File: src/rtl/neopixel_tx_multi.sv
// -----------------------------------------------------------------------------
// neopixel_tx_multi
//   WS2812/SK6812 serial transmitter. Streams len+1 pixels of BPP bits each,
//   MSB first, from a synchronous pixel RAM. The next pixel is prefetched while
//   the current one is shifted out, so bit periods run back to back across
//   pixel boundaries. Provides busy/done status, abort and auto-repeat.
//
// Ports
//   i_clk       system clock
//   i_reset_n   asynchronous active-low reset
//   i_start     start-frame request, honoured only when idle
//   i_len       pixels in frame minus 1, captured on start
//   i_repeat    sampled in DONE: 1 restarts the frame automatically
//   i_abort     ends the frame early and goes straight to the latch period
//   o_mem_addr  pixel RAM read address (never exceeds the captured length)
//   i_mem_data  RAM read data, valid one cycle after o_mem_addr changes
//   o_led_out   serial data to the LED chain
//   o_busy      high from the start-accept edge until the frame is done
//   o_done      one-cycle pulse when the latch period of a frame completes
// -----------------------------------------------------------------------------
module neopixel_tx_multi #(
  parameter int ADDR_W = 8,
  parameter int BPP    = 24,
  parameter int CNT_W  = 16,
  parameter int T0H    = 8,
  parameter int T0L    = 24,
  parameter int T1H    = 16,
  parameter int T1L    = 16,
  parameter int TRESET = 2200
) (
  input  logic              i_clk,
  input  logic              i_reset_n,
  input  logic              i_start,
  input  logic [ADDR_W-1:0] i_len,
  input  logic              i_repeat,
  input  logic              i_abort,
  output logic [ADDR_W-1:0] o_mem_addr,
  input  logic [BPP-1:0]    i_mem_data,
  output logic              o_led_out,
  output logic              o_busy,
  output logic              o_done
);

  localparam int BIT_W = $clog2(BPP);

  localparam logic [CNT_W-1:0] T0H_M1    = CNT_W'(T0H - 1);
  localparam logic [CNT_W-1:0] T0L_M1    = CNT_W'(T0L - 1);
  localparam logic [CNT_W-1:0] T1H_M1    = CNT_W'(T1H - 1);
  localparam logic [CNT_W-1:0] T1L_M1    = CNT_W'(T1L - 1);
  localparam logic [CNT_W-1:0] TRESET_M1 = CNT_W'(TRESET - 1);
  localparam logic [BIT_W-1:0] LAST_BIT  = BIT_W'(BPP - 1);

  // Timing counters never saturate, so every period must fit in CNT_W bits.
  if (BPP < 2 || CNT_W < 2 ||
      T0H < 1 || T0H >= 2**CNT_W || T0L < 1 || T0L >= 2**CNT_W ||
      T1H < 1 || T1H >= 2**CNT_W || T1L < 1 || T1L >= 2**CNT_W ||
      TRESET < 1 || TRESET >= 2**CNT_W) begin : g_param_check
    $error("neopixel_tx_multi: timing parameter out of range");
  end

  typedef enum logic [2:0] {
    S_IDLE,
    S_FETCH,
    S_HIGH,
    S_LOW,
    S_LATCH,
    S_DONE
  } state_t;

  state_t             state;
  state_t             next_state;
  logic [CNT_W-1:0]   cnt;
  logic [BPP-1:0]     shift_reg;
  logic [BPP-1:0]     prefetch;
  logic [BIT_W-1:0]   bit_idx;
  logic [ADDR_W-1:0]  pix;
  logic [ADDR_W-1:0]  len_q;

  logic               cur_bit;
  logic [CNT_W-1:0]   high_m1;
  logic [CNT_W-1:0]   low_m1;
  logic               last_bit;
  logic               last_pix;
  logic [ADDR_W:0]    pix_plus2;
  logic               can_advance;

  assign cur_bit     = shift_reg[BPP-1];
  assign high_m1     = cur_bit ? T1H_M1 : T0H_M1;
  assign low_m1      = cur_bit ? T1L_M1 : T0L_M1;
  assign last_bit    = (bit_idx == LAST_BIT);
  assign last_pix    = (pix == len_q);
  // One extra bit so len = 2**ADDR_W-1 cannot wrap the prefetch address to 0.
  assign pix_plus2   = {1'b0, pix} + (ADDR_W+1)'(2);
  assign can_advance = (pix_plus2 <= {1'b0, len_q});
  assign o_done      = (state == S_DONE);

  always_ff @(posedge i_clk or negedge i_reset_n) begin
    if (!i_reset_n) begin
      state <= S_IDLE;
    end else begin
      // NOTE: non-blocking assignments in clocked blocks keep every register
      // updating from the same pre-edge values, independent of statement order.
      state <= next_state;
    end
  end

  always_comb begin
    // NOTE: assign the default first so no path through the case leaves
    // next_state unassigned, which would infer a latch.
    next_state = state;
    case (state)
      S_IDLE:  if (i_start) next_state = S_FETCH;
      // Cycle 0: RAM reads pixel 0; cycle 1: shift reg loads; cycle 2: first HIGH.
      S_FETCH: begin
        if (i_abort)                 next_state = S_LATCH;
        else if (cnt == CNT_W'(2))   next_state = S_HIGH;
      end
      S_HIGH: begin
        if (i_abort)                 next_state = S_LATCH;
        else if (cnt == high_m1)     next_state = S_LOW;
      end
      S_LOW: begin
        if (i_abort)                 next_state = S_LATCH;
        else if (cnt == low_m1)      next_state = (last_bit && last_pix) ? S_LATCH : S_HIGH;
      end
      S_LATCH: if (cnt == TRESET_M1) next_state = S_DONE;
      S_DONE:  next_state = i_repeat ? S_FETCH : S_IDLE;
      default: next_state = S_IDLE;
    endcase
  end

  always_ff @(posedge i_clk or negedge i_reset_n) begin
    if (!i_reset_n) begin
      cnt        <= '0;
      shift_reg  <= '0;
      prefetch   <= '0;
      bit_idx    <= '0;
      pix        <= '0;
      len_q      <= '0;
      o_mem_addr <= '0;
      o_led_out  <= 1'b0;
      o_busy     <= 1'b0;
    end else begin
      // The pin is a flop decoded from the next state, so abort and bit
      // transitions take effect on the same edge as the state change.
      o_led_out <= (next_state == S_HIGH);
      o_busy    <= (next_state != S_IDLE);

      if (next_state != state || state == S_IDLE) cnt <= '0;
      else                                        cnt <= cnt + CNT_W'(1);

      case (state)
        S_IDLE: begin
          if (i_start) begin
            len_q      <= i_len;
            o_mem_addr <= '0;
          end
        end
        S_FETCH: begin
          if (!i_abort && cnt == CNT_W'(1)) begin
            shift_reg <= i_mem_data;
            pix       <= '0;
            bit_idx   <= '0;
            if (len_q != '0) o_mem_addr <= ADDR_W'(1);
          end
        end
        S_HIGH: prefetch <= i_mem_data;
        S_LOW: begin
          prefetch <= i_mem_data;
          if (next_state == S_HIGH) begin
            if (last_bit) begin
              // Pixel boundary: swap in the prefetched pixel and start the
              // read of the one after it, if it belongs to this frame.
              shift_reg <= prefetch;
              pix       <= pix + ADDR_W'(1);
              bit_idx   <= '0;
              if (can_advance) o_mem_addr <= pix_plus2[ADDR_W-1:0];
            end else begin
              shift_reg <= shift_reg << 1;
              bit_idx   <= bit_idx + BIT_W'(1);
            end
          end
        end
        S_DONE: if (i_repeat) o_mem_addr <= '0;
        default: ;
      endcase
    end
  end

endmodule

File: config.mk
export PLATFORM = asap7
export DESIGN_NAME = neopixel_tx_multi
export DESIGN_NICKNAME = d
export VERILOG_FILES = /design/src/rtl/neopixel_tx_multi.sv
export SDC_FILE = /design/constraint.sdc
export NUM_CORES = 1
export LEC_CHECK = 0
export ABC_AREA = 1
export BUFFER_PORTS_ARGS = -buffer_cell BUFx2_ASAP7_75t_R
export CORE_AREA = 1.5 1.5 14.6 14.8
export CORNER = BC
export CTS_CLUSTER_DIAMETER = 20
export DETAILED_ROUTE_END_ITERATION = 10
export DIE_AREA = 0 0 16.1 16.3
export PLACE_DENSITY = 0.78
export SLEW_MARGIN = 20
export SYNTH_ARGS = -nofsm -noshare
export SYNTH_HDL_FRONTEND = slang
export SYNTH_SLANG_ARGS = --single-unit
File: constraint.sdc
# times in ps, capacitances in fF
create_clock -name i_clk -period 250 [get_ports i_clk]
set_clock_uncertainty 20 [all_clocks]
set_input_delay 50 -clock i_clk [delete_from_list [all_inputs] [get_ports i_clk]]
set_output_delay 50 -clock i_clk [all_outputs]
set_load 2 [all_outputs]
# Yosys cells after proc, flatten, opt, wreduce, memory -nomap -nowiden

Index checks and enable logic that the tools add are counted.
W data, S select, Z words.

Register bits: 98
Input port bits: 37

Add/sub/neg operators: 4
Magnitude comparators: 1
Equal/unequal tests: 21
Muxes and demuxes: 34
Reduce and logical (&&, ||, !) cells: 14

Operator list:

| kind                    | count |
|---|---|
| $mux W8                 | 10 |
| $mux W24                | 3 |
| $pmux W24 S2            | 1 |
| $pmux W8 S4             | 1 |
| $mux W3                 | 9 |
| $mux W5                 | 4 |
| $pmux W3 S6             | 1 |
| $add A16 B1 Y16 const B | 1 |
| $eq A16 B1 Y1 const B   | 1 |
| $eq A16 B12 Y1 const B  | 1 |
| $eq A16 B2 Y1 const B   | 1 |
| $eq A16 B4 Y1           | 1 |
| $eq A16 B5 Y1           | 1 |
| $mux W16                | 1 |
| $pmux W8 S2             | 1 |
| $ne A2 B2 Y1 const B    | 7 |
| $pmux W5 S2             | 1 |
| $add A8 B2 Y9 const B   | 1 |
| $eq A3 B2 Y1 const B    | 3 |
| $le A9 B8 Y1            | 1 |
| $add A8 B1 Y8 const B   | 1 |
| $eq A8 B8 Y1            | 1 |
| $reduce_and A8 Y1       | 1 |
| $reduce_bool A8 Y1      | 1 |
| other kinds (18)        | 20 |

# Depth between registers and ports, before layout

Gate-level depths: netlist of run 1.

Depth in word-level cells: 9
Gate-level depth with buffers: 14
Depth with buffers taken out: 13

# Worst setup path after synthesis of run 1

OpenSTA, ideal clock, no wires.

Path type: register -> register
Start point: register pix[2]
End point: register o_mem_addr[0]
Data arrival time: 247.4 ps
Data required time: 214.9 ps
Setup slack: -32.5 ps
Stages on the path, launching flop included: 13
Path buffers: 0
Cells stage by stage: DFFASRHQNx1 NOR2x2 NAND2x2 NOR2x2 XOR2x2 XOR2x2 NOR2x1 NAND2x1 OAI21x1 INVx1 OAI21x1 OAI21x1 NAND2x1

Longest elaborated chain between the ends: 9

RTL lines:

| item                                                  | line | text |
|---|---|---|
| start: declaration                                    | 76   | `logic [ADDR_W-1:0] pix;` |
| start signal: assignment                              | 175  | `pix <= pix + ADDR_W'(1);` |
| branches (longest 8 deep; another with $add A8 B2 Y9) | -    |  |
| $reduce_and A8 Y1 (no source line) *                  | -    |  |
| end signal: assignment                                | 177  | `if (can_advance) o_mem_addr <= pix_plus2[ADDR_W-1:0];` |
| end: declaration                                      | 37   | `output logic [ADDR_W-1:0] o_mem_addr,` |

Mark *: on every way between the ends.
A chain may end at the register's enable or synchronous reset.

# Worst setup path after layout of run 1

Start point: register pix[4]
End point: register shift_reg[1]

Longest elaborated chain between the ends: 9

RTL lines:

| item                               | line | text |
|---|---|---|
| $eq A8 B8 Y1                       | 91   | `assign last_pix = (pix == len_q);` |
| $logic_and A1 B1 Y1                | 124  | `else if (cnt == low_m1) next_state = (last_bit && last_pix) ? S_LATCH : S_HIGH;` |
| $mux W3 (2 in series)              | 124  |  |
| $mux W3                            | 123  | `if (i_abort) next_state = S_LATCH;` |
| $pmux W3 S6                        | 111  | `case (state)` |
| named net next_state[1]            | 71   | `state_t next_state;` |
| $eq A3 B2 Y1                       | 170  | `if (next_state == S_HIGH) begin` |
| $ne A2 B2 Y1 (no source line)      | -    |  |
| $reduce_and A3 Y1 (no source line) | -    |  |
| end signal: assignment             | 161  | `shift_reg <= i_mem_data;` |
| end signal: assignment             | 174  | `shift_reg <= prefetch;` |
| end signal: assignment             | 179  | `shift_reg <= shift_reg << 1;` |
| end: declaration                   | 73   | `logic [BPP-1:0] shift_reg;` |

The timed path passes the listed nets, and every way through them passes these cells.

==> results of run 1 <==
## synth_stat cells (20+ instances only)
master | count | share of area, %
DFFASRHQNx1_ASAP7_75t_R | 98 | 41
NAND2x1_ASAP7_75t_R | 88 | 8.4
AO21x1_ASAP7_75t_R | 83 | 7.9
INVx1_ASAP7_75t_R | 61 | 2.9
NOR2x1_ASAP7_75t_R | 59 | 5.6
OAI21x1_ASAP7_75t_R | 57 | 7.3
AOI21x1_ASAP7_75t_R | 34 | 4.3
AND2x2_ASAP7_75t_R | 27 | 2.6
AND3x1_ASAP7_75t_R | 23 | 2.2
BUFx2_ASAP7_75t_R | 22 | 1.8
XOR2x2_ASAP7_75t_R | 21 | 3.7
NAND3x1_ASAP7_75t_R | 20 | 3.5
## tightest hold or removal path: cells and delay by family
| kind | cells | cell delay, ps |
|---|---|---|
| AO/OA/AOI/OAI | 1 | 14 |
| buffers and inverters | 2 | 23 |
## per-layer routing
layer | global-route usage, % | share of wire (%) | vias up
M1 | - | - | 2628
M2 | 17.93 | 35 | 3710
M3 | 18.49 | 54 | 293
M4 | 1.432 | 6.5 | 59
M5 | 2.794 | 3.9 | 0
M6 | 0 | 0 | 0
M7 | 0 | 0 | -
## logic make-up (layout without fill, tap and decap cells)
group,after synthesis,in the layout
XOR/XNOR,32,32
AND/OR/NAND/NOR,241,241
buffers and inverters,99,296
adder cells (fa/ha/maj),1,1
other,1,98
AO/OA/AOI/OAI,191,191
flip-flops,98,98
## area by class of cell
cell class,count,area [um^2]
sequential,98,37.15
clock buffer,11,1.385
multi-input combinational,465,51.54
fill,818,49.30
inverter,65,3.003
timing repair buffer,216,19.30
tap,96,2.799
tie,98,4.287
clock inverter,4,0.5978
## power by group through the flow
stage	clock, mW	combinational [mW]	sequential, mW
2_1_floorplan	0	0.927	0.894
3_3_place_gp	0	1.21	0.896
3_5_place_dp	0	1.23	0.901
4_1_cts	0.367	1.29	0.882
5_1_grt	0.383	1.38	0.892
6_report	0.363	1.33	0.881
## timing repair
| item | CTS | global route |
|---|---|---|
| endpoints found under the hold margin | 37 | 3 |
| hold buffers | 32 | 3 |
| pin swaps | 9 | 20 |
| cloned | 1 | 2 |
| setup endpoints to repair | 61 | 61 |
| setup buffers | 9 | 8 |
| resized for setup | 17 | 14 |
## per-stage QoR
step | cell area, um^2 | hold slack [ps] | util (%) | instances
after floorplan | 97.92 | 13.10 | - | 760
after global placement | 112.1 | 19.43 | 66.18 | 983
after detailed placement | 112.1 | 19.81 | 66.18 | 983
after CTS | 118.0 | 0.8521 | 69.68 | 1040
after global routing | 120.1 | 0.02873 | 70.89 | 1053
final | 120.1 | 2.457 | 70.89 | 1053
## path summary, 6_finish.rpt
kind | from | to | slack (ps) | cells after the start
max | pix[4] | shift_reg[1] | -28 | 12
min | i_mem_data[14] | prefetch[14] | 2 | 3
max reg2reg | pix[4] | shift_reg[1] | -28 | 12
min reg2reg | shift_reg[16] | shift_reg[16] | 20 | 1
max in group asynchronous | i_reset_n | shift_reg[3] | 175 | 3
min in group asynchronous | i_reset_n | o_mem_addr[7] | 6 | 3
## cells in the final DEF (no fill, tap or decap), types with 2 or more instances in the layout
master and n:
AND2x2_ASAP7_75t_R 15, AND2x4_ASAP7_75t_R 12, AND3x1_ASAP7_75t_R 23, AND4x1_ASAP7_75t_R 3, AO21x1_ASAP7_75t_R 83, AOI21x1_ASAP7_75t_R 34, BUFx12_ASAP7_75t_R 2, BUFx2_ASAP7_75t_R 82
BUFx3_ASAP7_75t_R 107, BUFx4_ASAP7_75t_R 9, BUFx6f_ASAP7_75t_R 25, DFFASRHQNx1_ASAP7_75t_R 98, INVx1_ASAP7_75t_R 60, INVx2_ASAP7_75t_R 2, INVx4_ASAP7_75t_R 3, INVx5_ASAP7_75t_R 2
NAND2x1_ASAP7_75t_R 62, NAND2x2_ASAP7_75t_R 29, NAND3x1_ASAP7_75t_R 16, NAND3x2_ASAP7_75t_R 4, NOR2x1_ASAP7_75t_R 57, NOR2x2_ASAP7_75t_R 8, NOR3x1_ASAP7_75t_R 3, OA21x2_ASAP7_75t_R 11
OAI21x1_ASAP7_75t_R 57, OR4x1_ASAP7_75t_R 5, TIEHIx1_ASAP7_75t_R 98, XNOR2x1_ASAP7_75t_R 3, XNOR2x2_ASAP7_75t_R 8, XOR2x2_ASAP7_75t_R 21
==> metrics.log, run 1 <==
INFO  metric outcome = finished, violations left
INFO  metric failed_checks = negative setup slack
INFO  metric synth-warning-count = 1
INFO  metric vias = 6690
INFO  metric wl_m2 = 627 um
INFO  metric combPwrFrac = 51.6%
INFO  metric finish.net_count = 990
INFO  metric clockRootBuffer = BUFx4_ASAP7_75t_R
INFO  metric number_of_global_route_vias_before_repair = 6575
INFO  metric critical_path.cell_chain = XNOR2x2 > NAND2x1 > NOR2x1 > NAND3x1 > NOR3x1 > OAI21x1 > NAND3x1 > AOI21x1 > BUFx3 > BUFx6f > NAND2x2 > OAI21x1
INFO  metric synth_cells = 663
INFO  metric synth.cell_area = 91.64 um^2
INFO  metric postSynth.topFlopCell = DFFASRHQNx1_ASAP7_75t_R
INFO  metric post-dp-hpwl = 1328 um
INFO  metric vdd_ir_drop_max = 6.241 mV
INFO  metric m3RoutedLength = 968 um
INFO  metric die-area = 262.4 um^2
INFO  metric final_antenna_net_count = 0
INFO  metric timing.critical_path.slowest_stage_cell = DFFASRHQNx1_ASAP7_75t_R
INFO  metric grt_pass1_wl = 2966 um
INFO  metric post_synth_fa_ha_maj_area_fraction = 0.1432%
INFO  metric setup_tns = -1387 ps
INFO  metric synth_sequential_area_ratio = 40.54%
INFO  metric die_w = 16.10 um
INFO  metric p_int = 1.504 mW
INFO  metric pre_cts_slack = -20.56 ps
INFO  metric setup.worst_path.start_class = flop
INFO  metric synth-async-reset-ratio = 100.0%
INFO  metric routed_vias_inst = 6.353
INFO  metric die-height = 16.30 um
INFO  metric clock_tree.buffer_depth = 2
INFO  metric post-route-drc-count = 0
INFO  metric largest_net_degree_at_the_start_of_global_routing = 51
INFO  metric placeableCoreArea = 169.4 um^2
INFO  metric hold_class = primary input to flop
INFO  metric power_per_cell_area = 21430 nW/um^2
INFO  metric rsz0062_at_grt = yes
INFO  metric timing_hold_violations_final = 0
INFO  metric switching_share = 41.54%
INFO  metric arr_time_crit_path = 294 ps
INFO  metric timing.critical_path.max_delay_family = simple AND/OR/NAND/NOR gates
INFO  metric post_synth_and_or_nand_nor_area_fraction = 25.68%
INFO  metric syn_avg_cell_area = 0.1382 um^2
INFO  metric synthDistinctLibCells = 37
INFO  metric timing.final.crit_period = 278.1 ps
INFO  metric total_leakage_power = 71.64 nW
INFO  metric boundaryPins = 48
INFO  metric finalSetupViolCount = 61
INFO  metric worst-endpoint-required = 266 ps
INFO  metric cts_htree_levels = 3
INFO  metric detail_route.wirelength = 1781 um
INFO  metric area_growth = 31.03%
INFO  metric synth.ff_latch_count = 98
INFO  metric share_of_post_route_cells_with_drive_strength_above_1 = 36.57%
INFO  metric antenna_cells_inserted = 0
INFO  metric clock.fmax = 3596 MHz
INFO  metric clock_power_share = 14.1%
INFO  metric timing_worst_slew_pin_value = 141.5 ps
INFO  metric fraction_of_the_mapped_netlist_area_in_compound_gates = 21.65%
INFO  metric worst_slack = -28.09 ps
INFO  metric drt_pass1_iterations = 3
INFO  metric worst_path_largest_cell_delay = 55 ps
INFO  metric timing.final.max_slew_violations = 0
INFO  metric clk_transition_reported_paths = 23 ps
INFO  metric totalPowerFinal = 2.573 mW
INFO  metric post_synth_xor_area_fraction = 5.648%
INFO  metric detail_route.wl_per_cell = 1.691 um
INFO  metric switching_power = 1.069 mW
INFO  metric rows = 48
INFO  metric gp_routability_congestion = 0.5692
INFO  metric timing.critical_path.fanout_max = 4
INFO  metric clk-insertion-delay-late = 50 ps
INFO  metric drtIter0Drc = 160
INFO  metric sequentialPowerShare = 34.3%
INFO  metric criticalPathCategory = flop to flop
INFO  metric grtUsageTotal = 8.403%
INFO  metric initial_utilization = 54.11%
INFO  metric buffer_ports.inserted = 47
INFO  metric globalRoute.totalOverflow = 0
INFO  metric tritoncts = done
INFO  metric drv_cap = 0
INFO  metric critical_path_buf_inv_count = 2
INFO  metric m4_wirelength = 116 um
INFO  metric number_of_cts_inserted_buffers = 9
INFO  metric final_worst_path_period_share = 111.2%
INFO  metric maxSlewHeadroom = 55.78%
INFO  metric clock_sink_count = 98
INFO  metric synth_comb_area_leader = simple AND/OR/NAND/NOR gates
INFO  metric critPathCaptureType = flop
Power figures use the tool's default switching activity.
==> inputs of run 2 (changes only) <==
--- a/config.mk
+++ b/config.mk
@@ -12,6 +12,7 @@
 export CTS_CLUSTER_DIAMETER = 20
 export DETAILED_ROUTE_END_ITERATION = 10
 export DIE_AREA = 0 0 16.1 16.3
+export MAX_ROUTING_LAYER = M5
 export PLACE_DENSITY = 0.78
 export SLEW_MARGIN = 20
 export SYNTH_ARGS = -nofsm -noshare
==> run 2 against run 1 <==
Net effect: the flow still finishes with violations (negative setup slack); hold slack improved by 0.11 ps; count of clock-buffer cells in the layout is 1 lower; fmax up 0.75%; design area grew 0.61%; global-route usage increased by 2.8 points; sequential power hardly changed; sequential share of layout area down 0.19 points; utilization rose by 0.43 points; critical path type unchanged.
==> metrics.log, run 2 (same netlist as run 1, synthesis figures left out) <==
INFO  metric antenna_cells_inserted = 0 (unchanged)
INFO  metric clock_tree.buffer_depth = 2 (unchanged)
INFO  metric timing.final.max_slew_violations = 0 (unchanged)
INFO  metric arr_time_crit_path = 293 ps (about the same)
INFO  metric wl_m2 = 629 um (+0.32%)
INFO  metric total_leakage_power = 71.96 nW (+0.46%)
INFO  metric finalSetupViolCount = 61 (unchanged)
INFO  metric critical_path_buf_inv_count = 2 (unchanged)
INFO  metric power_per_cell_area = 21530 nW/um^2 (+0.47%)
INFO  metric layout.cells.most_common_list = 104 x BUFx3_ASAP7_75t_R, 98 x DFFASRHQNx1_ASAP7_75t_R, 98 x TIEHIx1_ASAP7_75t_R
INFO  metric timing_worst_slew_pin_value = 140.0 ps (-1.534 ps)
INFO  metric maxSlewHeadroom = 56.26% (+0.48 points)
INFO  metric failed_checks = negative setup slack
INFO  metric timing_hold_violations_final = 0 (unchanged)
INFO  metric gp_routability_congestion = 0.6508 (+14%)
INFO  metric die_w = 16.10 um (unchanged)
INFO  metric placeableCoreArea = 169.4 um^2 (unchanged)
INFO  metric critical_path.cell_chain = XNOR2x2 > NAND2x1 > NOR2x1 > NAND3x1 > NOR3x1 > OAI21x1 > NAND3x1 > AOI21x1 > BUFx3 > BUFx6f > NAND3x1 > NAND2x1
INFO  metric boundaryPins = 48 (unchanged)
INFO  metric clk-insertion-delay-late = 51 ps (about the same)
INFO  metric tritoncts = done
INFO  metric grtUsageTotal = 11.23% (+2.8 points)
INFO  metric cts_htree_levels = 3 (unchanged)
INFO  metric m3RoutedLength = 1014 um (+4.8%)
INFO  metric m4_wirelength = 123 um (+6.0%)
INFO  metric placedInstanceArea = 112.1 um^2 (unchanged)
INFO  metric die-height = 16.30 um (unchanged)
INFO  metric post-route-drc-count = 0 (unchanged)
INFO  metric globalRoute.totalOverflow = 0 (unchanged)
INFO  metric vias = 6715 (+0.37%)
INFO  metric detail_route.wl_per_cell = 1.719 um (+1.6%)
INFO  metric die-area = 262.4 um^2 (unchanged)
INFO  metric vdd_ir_drop_max = 6.880 mV (+10%)
INFO  metric grt_pass1_wl = 3022 um (+1.9%)
INFO  metric final_worst_path_period_share = 110.4% (-0.83 points)
INFO  metric clk_transition_reported_paths = 24 ps (about the same)
INFO  metric largest_net_degree_at_the_start_of_global_routing = 51 (unchanged)
INFO  metric timing.critical_path.max_delay_family = simple AND/OR/NAND/NOR gates
INFO  metric rows = 48 (unchanged)
INFO  metric routed_vias_inst = 6.317 (-0.57%)
INFO  metric number_of_global_route_vias_before_repair = 6519 (-0.85%)
INFO  metric hold_class = primary input to flop
INFO  metric area_growth = 31.82%
INFO  metric finish.net_count = 999 (+0.91%)
INFO  metric number_of_cts_inserted_buffers = 9 (unchanged)
INFO  metric share_of_post_route_cells_with_drive_strength_above_1 = 37.54% (+0.97 points)
INFO  metric detail_route.wirelength = 1827 um (+2.6%)
INFO  metric final_antenna_net_count = 0 (unchanged)
INFO  metric drtIter0Drc = 121 (-24%)
INFO  metric post-dp-hpwl = 1356 um (+2.1%)
INFO  metric clockRootBuffer = BUFx4_ASAP7_75t_R
INFO  metric worst-endpoint-required = 267 ps (about the same)
INFO  metric rsz0062_at_grt = yes
INFO  metric timing.final.crit_period = 276.0 ps (-2.084 ps)
INFO  metric initial_utilization = 54.11% (unchanged)
INFO  metric setup.worst_path.start_class = flop
INFO  metric worst_path_most_repeated_cell = NAND3x1_ASAP7_75t_R
INFO  metric critPathCaptureType = flop
INFO  metric criticalPathCategory = flop to flop
INFO  metric worst_slack = -26.00 ps (+2.084 ps)
INFO  metric buffer_ports.inserted = 47 (unchanged)
INFO  metric outcome = finished, violations left
INFO  metric timing.critical_path.slowest_stage_cell = DFFASRHQNx1_ASAP7_75t_R
INFO  metric clock.fmax = 3623 MHz (+0.75%)
INFO  metric layout_commonest_cell = BUFx3_ASAP7_75t_R
INFO  metric drt_pass1_iterations = 4 (+1)
INFO  metric design_area = 120.8 um^2 (+0.61%)
INFO  metric setup_tns = -1357 ps (+30.65 ps)
INFO  metric timing.critical_path.fanout_max = 6 (+2)
INFO  metric clock_sink_count = 98 (unchanged)
INFO  metric drv_cap = 0 (unchanged)
INFO  metric worst_path_largest_cell_delay = 56 ps (about the same)
[run 2: worst paths after layout]
| path | from | to | slack (ps) | cells past startpoint |
|---|---|---|---|---|
| setup / recovery | pix[2] | pix[1] | -26 | 12 |
| hold / removal | i_mem_data[13] | prefetch[13] | 3 | 3 |
| setup reg to reg | pix[2] | pix[1] | -26 | 12 |
| hold reg to reg | shift_reg[16] | shift_reg[16] | 20 | 1 |
| max in group asynchronous | i_reset_n | bit_idx[3] | 174 | 3 |
| min in group asynchronous | i_reset_n | o_mem_addr[4] | 4 | 3 |
[run 2: report_power, final]
group | switching, mW | internal, mW
Sequential | 0.161 | 0.719
Combinational | 0.699 | 0.678
Clock | 0.221 | 0.123
[run 2: layer usage]
layer | share of wire [%] | GRT usage [%]
M2 | 34 | 18.15
M3 | 56 | 19.26
M4 | 6.7 | 1.343
M5 | 3.2 | 2.918
M6 | 0 | -
M7 | 0 | -
[run 2: per-stage QoR]
step	setup WS, ps	hold slack, ps	util, %	std cells	total power, mW
2_1_floorplan	-32.51	13.10	-	760	1.822
3_3_place_gp	-17.39	19.45	66.18	983	2.105
6_report	-26.00	2.564	71.32	1063	2.600
5_1_grt	-36.24	0.3358	71.32	1063	2.688
4_1_cts	-21.65	1.087	69.64	1045	2.510
3_5_place_dp	-24.29	19.83	66.18	983	2.128
[run 2: worst min-delay path, cell delays in order]
cell,delay [ps]
BUFx2_ASAP7_75t_R,10
BUFx2_ASAP7_75t_R,13
AO21x1_ASAP7_75t_R,14
[run 2: layout make-up]
class | count | area (um^2)
multi-input combinational | 465 | 51.07
fill | 812 | 48.57
sequential | 98 | 37.15
timing repair buffer | 225 | 20.63
tie | 98 | 4.287
inverter | 65 | 2.974
tap | 96 | 2.799
clock buffer | 10 | 1.094
clock inverter | 6 | 0.7873
[run 2: timing repair]
item / CTS / global route
gates resized for setup: 13 / 21
cloned: 1 / 3
setup buffers: 11 / 5
hold buffers: 34 / 10
setup endpoints to repair: 61 / 61
endpoints found under the hold margin: 39 / 10
pin swaps: 13 / 10
==> inputs of run 3 (changes only) <==
--- a/config.mk
+++ b/config.mk
@@ -5,13 +5,12 @@
 export SDC_FILE = /design/constraint.sdc
 export NUM_CORES = 1
 export LEC_CHECK = 0
-export ABC_AREA = 1
 export BUFFER_PORTS_ARGS = -buffer_cell BUFx2_ASAP7_75t_R
-export CORE_AREA = 1.5 1.5 14.6 14.8
+export CORE_AREA = 1.5 1.5 16.9 12.5
 export CORNER = BC
 export CTS_CLUSTER_DIAMETER = 20
 export DETAILED_ROUTE_END_ITERATION = 10
-export DIE_AREA = 0 0 16.1 16.3
+export DIE_AREA = 0 0 18.4 14
 export MAX_ROUTING_LAYER = M5
 export PLACE_DENSITY = 0.78
 export SLEW_MARGIN = 20
==> run 3 against run 2 <==
Net effect: the flow still finishes with violations (negative setup slack); non-clock buffer count rose by 14; largest power group unchanged; die area down 1.8%; critical endpoint is now pix[3]; critical path type unchanged; setup slack worse by 8.5 ps; first-iteration DRC count is 30% higher; power increased by 4.3%; critical path depth is 4 lower; highest routed layer unchanged; routed wire length is 10% higher; via count rose by 10%; largest cell class unchanged; hold slack worse by 0.29 ps; combinational power is essentially flat.
==> metrics.log, run 3 <==
INFO  metric timing.final.max_slew_violations = 0 (unchanged)
INFO  metric clock_sink_count = 98 (unchanged)
INFO  metric gp_routability_congestion = 0.6510 (about the same)
INFO  metric number_of_cts_inserted_buffers = 9 (unchanged)
INFO  metric timing_worst_slew_pin_value = 87.70 ps (-52.28 ps)
INFO  metric post-route-drc-count = 0 (unchanged)
INFO  metric postSynth.topFlopCell = DFFASRHQNx1_ASAP7_75t_R
INFO  metric antenna_cells_inserted = 0 (unchanged)
INFO  metric detail_route.wl_per_cell = 1.930 um (+12%)
INFO  metric synth_cells = 659 (-0.60%)
INFO  metric number_of_global_route_vias_before_repair = 6831 (+4.8%)
INFO  metric drv_cap = 0 (unchanged)
INFO  metric arr_time_crit_path = 301 ps (+7 ps)
INFO  metric criticalPathCategory = flop to flop
INFO  metric worst-endpoint-required = 266 ps (about the same)
INFO  metric finish.utilization = 69.69% (-1.6 points)
INFO  metric timing.critical_path.fanout_max = 7 (+1)
INFO  metric synth_area_leaders = DFFASRHQNx1_ASAP7_75t_R 42%, AO21x1_ASAP7_75t_R 7.5%, NAND2x1_ASAP7_75t_R 4.7%
INFO  metric synth.ff_latch_count = 98 (unchanged)
INFO  metric synth_comb_area_leader = simple AND/OR/NAND/NOR gates
INFO  metric fillerInstances = 777 (-4.3%)
INFO  metric boundaryPins = 48 (unchanged)
INFO  metric post_synth_and_or_nand_nor_area_fraction = 23.13% (-2.6 points)
INFO  metric switching_power = 0.9653 mW (-11%)
INFO  metric die_w = 18.40 um (+14%)
INFO  metric post-dp-hpwl = 1446 um (+6.6%)
INFO  metric vdd_ir_drop_max = 9.164 mV (+33%)
INFO  metric layout_commonest_cell = BUFx3_ASAP7_75t_R
INFO  metric cp-startpoint = cnt[15]
INFO  metric setup.worst_path.start_class = flop
INFO  metric finish.net_count = 995 (-0.40%)
INFO  metric switching_share = 35.58% (-6.0 points)
INFO  metric fraction_of_the_mapped_netlist_area_in_compound_gates = 22.60% (+0.95 points)
INFO  metric rsz0062_at_grt = yes
INFO  metric detail_route.wirelength = 2013 um (+10%)
INFO  metric clock.fmax = 3515 MHz (-3.0%)
INFO  metric failed_checks = negative setup slack
INFO  metric synth_sequential_area_ratio = 41.67% (+1.1 points)
INFO  metric routed_vias_inst = 7.105 (+12%)
INFO  metric buffer_ports.inserted = 47 (unchanged)
INFO  metric synthMostInstantiatedCell = DFFASRHQNx1_ASAP7_75t_R
INFO  metric share_of_post_route_cells_with_drive_strength_above_1 = 41.02% (+3.5 points)
INFO  metric worst_path_largest_cell_delay = 53 ps (-3 ps)
INFO  metric timing.critical_path.max_delay_family = simple AND/OR/NAND/NOR gates
INFO  metric sequentialPowerShare = 34.8% (+1.0 points)
INFO  metric whs_path_depth = 3 (unchanged)
INFO  metric whs_endpoint = len_q[2]
INFO  metric largest_net_degree_at_the_start_of_global_routing = 43 (-16%)
INFO  metric worst_slack = -34.52 ps (-8.517 ps)
INFO  metric area_growth = 29.49%
INFO  metric clockRootBuffer = BUFx4_ASAP7_75t_R
INFO  metric syn_avg_cell_area = 0.1353 um^2 (-2.1%)
INFO  metric post_synth_xor_area_fraction = 3.598% (-2.1 points)
INFO  metric timing_hold_violations_final = 0 (unchanged)
INFO  metric timing.final.crit_period = 284.5 ps (+8.517 ps)
INFO  metric p_int = 1.748 mW (+15%)
INFO  metric vias = 7411 (+10%)
INFO  metric synth-warning-count = 1 (unchanged)
INFO  metric placeableCoreArea = 165.6 um^2 (-2.2%)
INFO  metric synthDistinctLibCells = 44 (+19%)
INFO  metric outcome = finished, violations left
INFO  metric globalRoute.totalOverflow = 0 (unchanged)
INFO  metric r2r.worst_path.cells = 8 (-4)
INFO  metric critical_path.reg2reg.startpoint = cnt[15]
INFO  metric clk-insertion-delay-late = 51 ps (about the same)
INFO  metric critPathCaptureType = flop
INFO  metric clk_transition_reported_paths = 20 ps (-4 ps)
INFO  metric cts_htree_levels = 3 (unchanged)
INFO  metric grtUsageTotal = 12.17% (+0.94 points)
INFO  metric worst_path_most_repeated_cell = AND4x1_ASAP7_75t_R
INFO  metric total_leakage_power = 71.99 nW (about the same)
INFO  metric regToRegEndpoint = pix[3]
INFO  metric clock_tree.buffer_depth = 2 (unchanged)
INFO  metric clock_power_share = 14.0% (+0.8 points)
INFO  metric yosys.area.top_type_share = 41.67% (+1.1 points)
INFO  metric combPwrFrac = 51.2% (-1.7 points)
INFO  metric layout.cells.most_common_list = 139 x BUFx3_ASAP7_75t_R, 98 x DFFASRHQNx1_ASAP7_75t_R, 98 x TIEHIx1_ASAP7_75t_R
INFO  metric drt_pass1_iterations = 4 (unchanged)
INFO  metric tritoncts = done
INFO  metric hold_class = primary input to flop
INFO  metric critical_path.cell_chain = AND4x1 > AND4x1 > AND5x1 > OR4x1 > AND5x2 > BUFx6f > AND4x1 > AO21x2
INFO  metric timing.critical_path.slowest_stage_cell = DFFASRHQNx1_ASAP7_75t_R
INFO  metric worstHoldStart = i_len[2]
INFO  metric grt_pass1_wl = 3219 um (+6.5%)
INFO  metric synth-async-reset-ratio = 100.0% (unchanged)
INFO  metric totalPowerFinal = 2.713 mW (+4.3%)
INFO  metric initial_utilization = 53.82% (-0.29 points)
INFO  metric netlist_top_cells_count = 98 x DFFASRHQNx1_ASAP7_75t_R, 84 x INVx1_ASAP7_75t_R, 76 x AO21x1_ASAP7_75t_R, 48 x NAND2x1_ASAP7_75t_R, 48 x OR3x1_ASAP7_75t_R
INFO  metric drtIter0Drc = 157 (+30%)
INFO  metric reg2reg_slack = -35 ps (-9 ps)
INFO  metric final_worst_path_period_share = 113.8% (+3.4 points)
INFO  metric maxSlewHeadroom = 72.60% (+16 points)
INFO  metric synth_area_leader_cell = DFFASRHQNx1_ASAP7_75t_R
INFO  metric synth.cell_area = 89.14 um^2 (-2.7%)
INFO  metric power_per_cell_area = 23500 nW/um^2 (+9.2%)
INFO  metric post_synth_fa_ha_maj_area_fraction = 0.1472% (+0.0040 points)
INFO  metric finalSetupViolCount = 62 (+1.6%)
INFO  metric rows = 40 (-17%)
INFO  metric die-area = 257.6 um^2 (-1.8%)
INFO  metric final_antenna_net_count = 0 (unchanged)
INFO  metric critical_path_buf_inv_count = 1 (-1)
INFO  metric die-height = 14 um (-14%)
run 3: final cells by class:
cell class	count	area, um^2	share of cell area, %
repair buffers	239	20.83	18.05
well taps	80	2.333	2.021
flip-flops and latches	98	37.15	32.18
clock inverters	2	0.2041	0.1768
multi-input cells	427	45.10	39.07
clock buffers	14	1.750	1.516
inverters	85	3.776	3.271
tie cells	98	4.287	3.714
run 3: per-layer routing:
layer,vias to the layer above,wire [um],GRT usage (%)
M4,51,255,2.438
M6,0,0,-
M3,557,1002,18.80
M7,-,0,-
M1,2772,-,-
M2,4031,709,22.41
M5,0,46,1.866
run 3: kinds of logic (layout without fill, tap and decap cells):
logic type                 Yosys count  after routing
AOI/OAI and AO/OA                  185            185
xor gates and xnor gates            20             20
adders and majority gates            1              1
buffers and inverters              133            340
DFF                                 98             98
other                                1             98
and+or+nand+nor                    221            221
run 3: how the worst max path moves through the flow:
stage / endpoint / slack (ps) / cells past startpoint
2_1_floorplan: cnt[14] / -36 / 9
3_3_place_gp: cnt[14] / -25 / 8
3_5_place_dp: bit_idx[2] / -30 / 8
4_1_cts: pix[2] / -29 / 8
5_1_grt: pix[3] / -39 / 9
6_report: pix[3] / -35 / 8
run 3: power by group through the flow:
stage | clock (mW) | sequential [mW] | combinational (mW)
final | 0.381 | 0.944 | 1.39
after global routing | 0.399 | 0.951 | 1.44
after CTS | 0.383 | 0.942 | 1.36
after detailed placement | 0 | 0.957 | 1.31
after global placement | 0 | 0.955 | 1.29
after floorplan | 0 | 0.936 | 1.03
run 3: worst min-delay path: stages:
cell and delay, ps:
BUFx2_ASAP7_75t_R 11, BUFx2_ASAP7_75t_R 12, AO21x1_ASAP7_75t_R 14
run 3: timing repair:
item / 4_1_cts / 5_1_grt
hold buffers: 21 / 12
endpoints found under the setup margin: 62 / 63
hold endpoints to repair: 41 / 13
cloned: 2 / 1
pin swaps: 33 / 3
setup buffers: 20 / 4
resized for setup: 17 / 8
run 3: per-stage QoR:
step | std cells | setup slack, ps | TNS [ps] | area (um^2) | hold slack [ps]
6_report | 1043 | -34.52 | -1659 | 115.4 | 2.278
5_1_grt | 1043 | -39.28 | -2048 | 115.4 | 0.2376
3_5_place_dp | 967 | -30.37 | -1294 | 107.4 | 18.65
2_1_floorplan | 756 | -36.24 | -1543 | 93.87 | 13.10
4_1_cts | 1026 | -28.84 | -1431 | 113.8 | 0.1543
3_3_place_gp | 967 | -25.16 | -1100 | 107.4 | 18.26
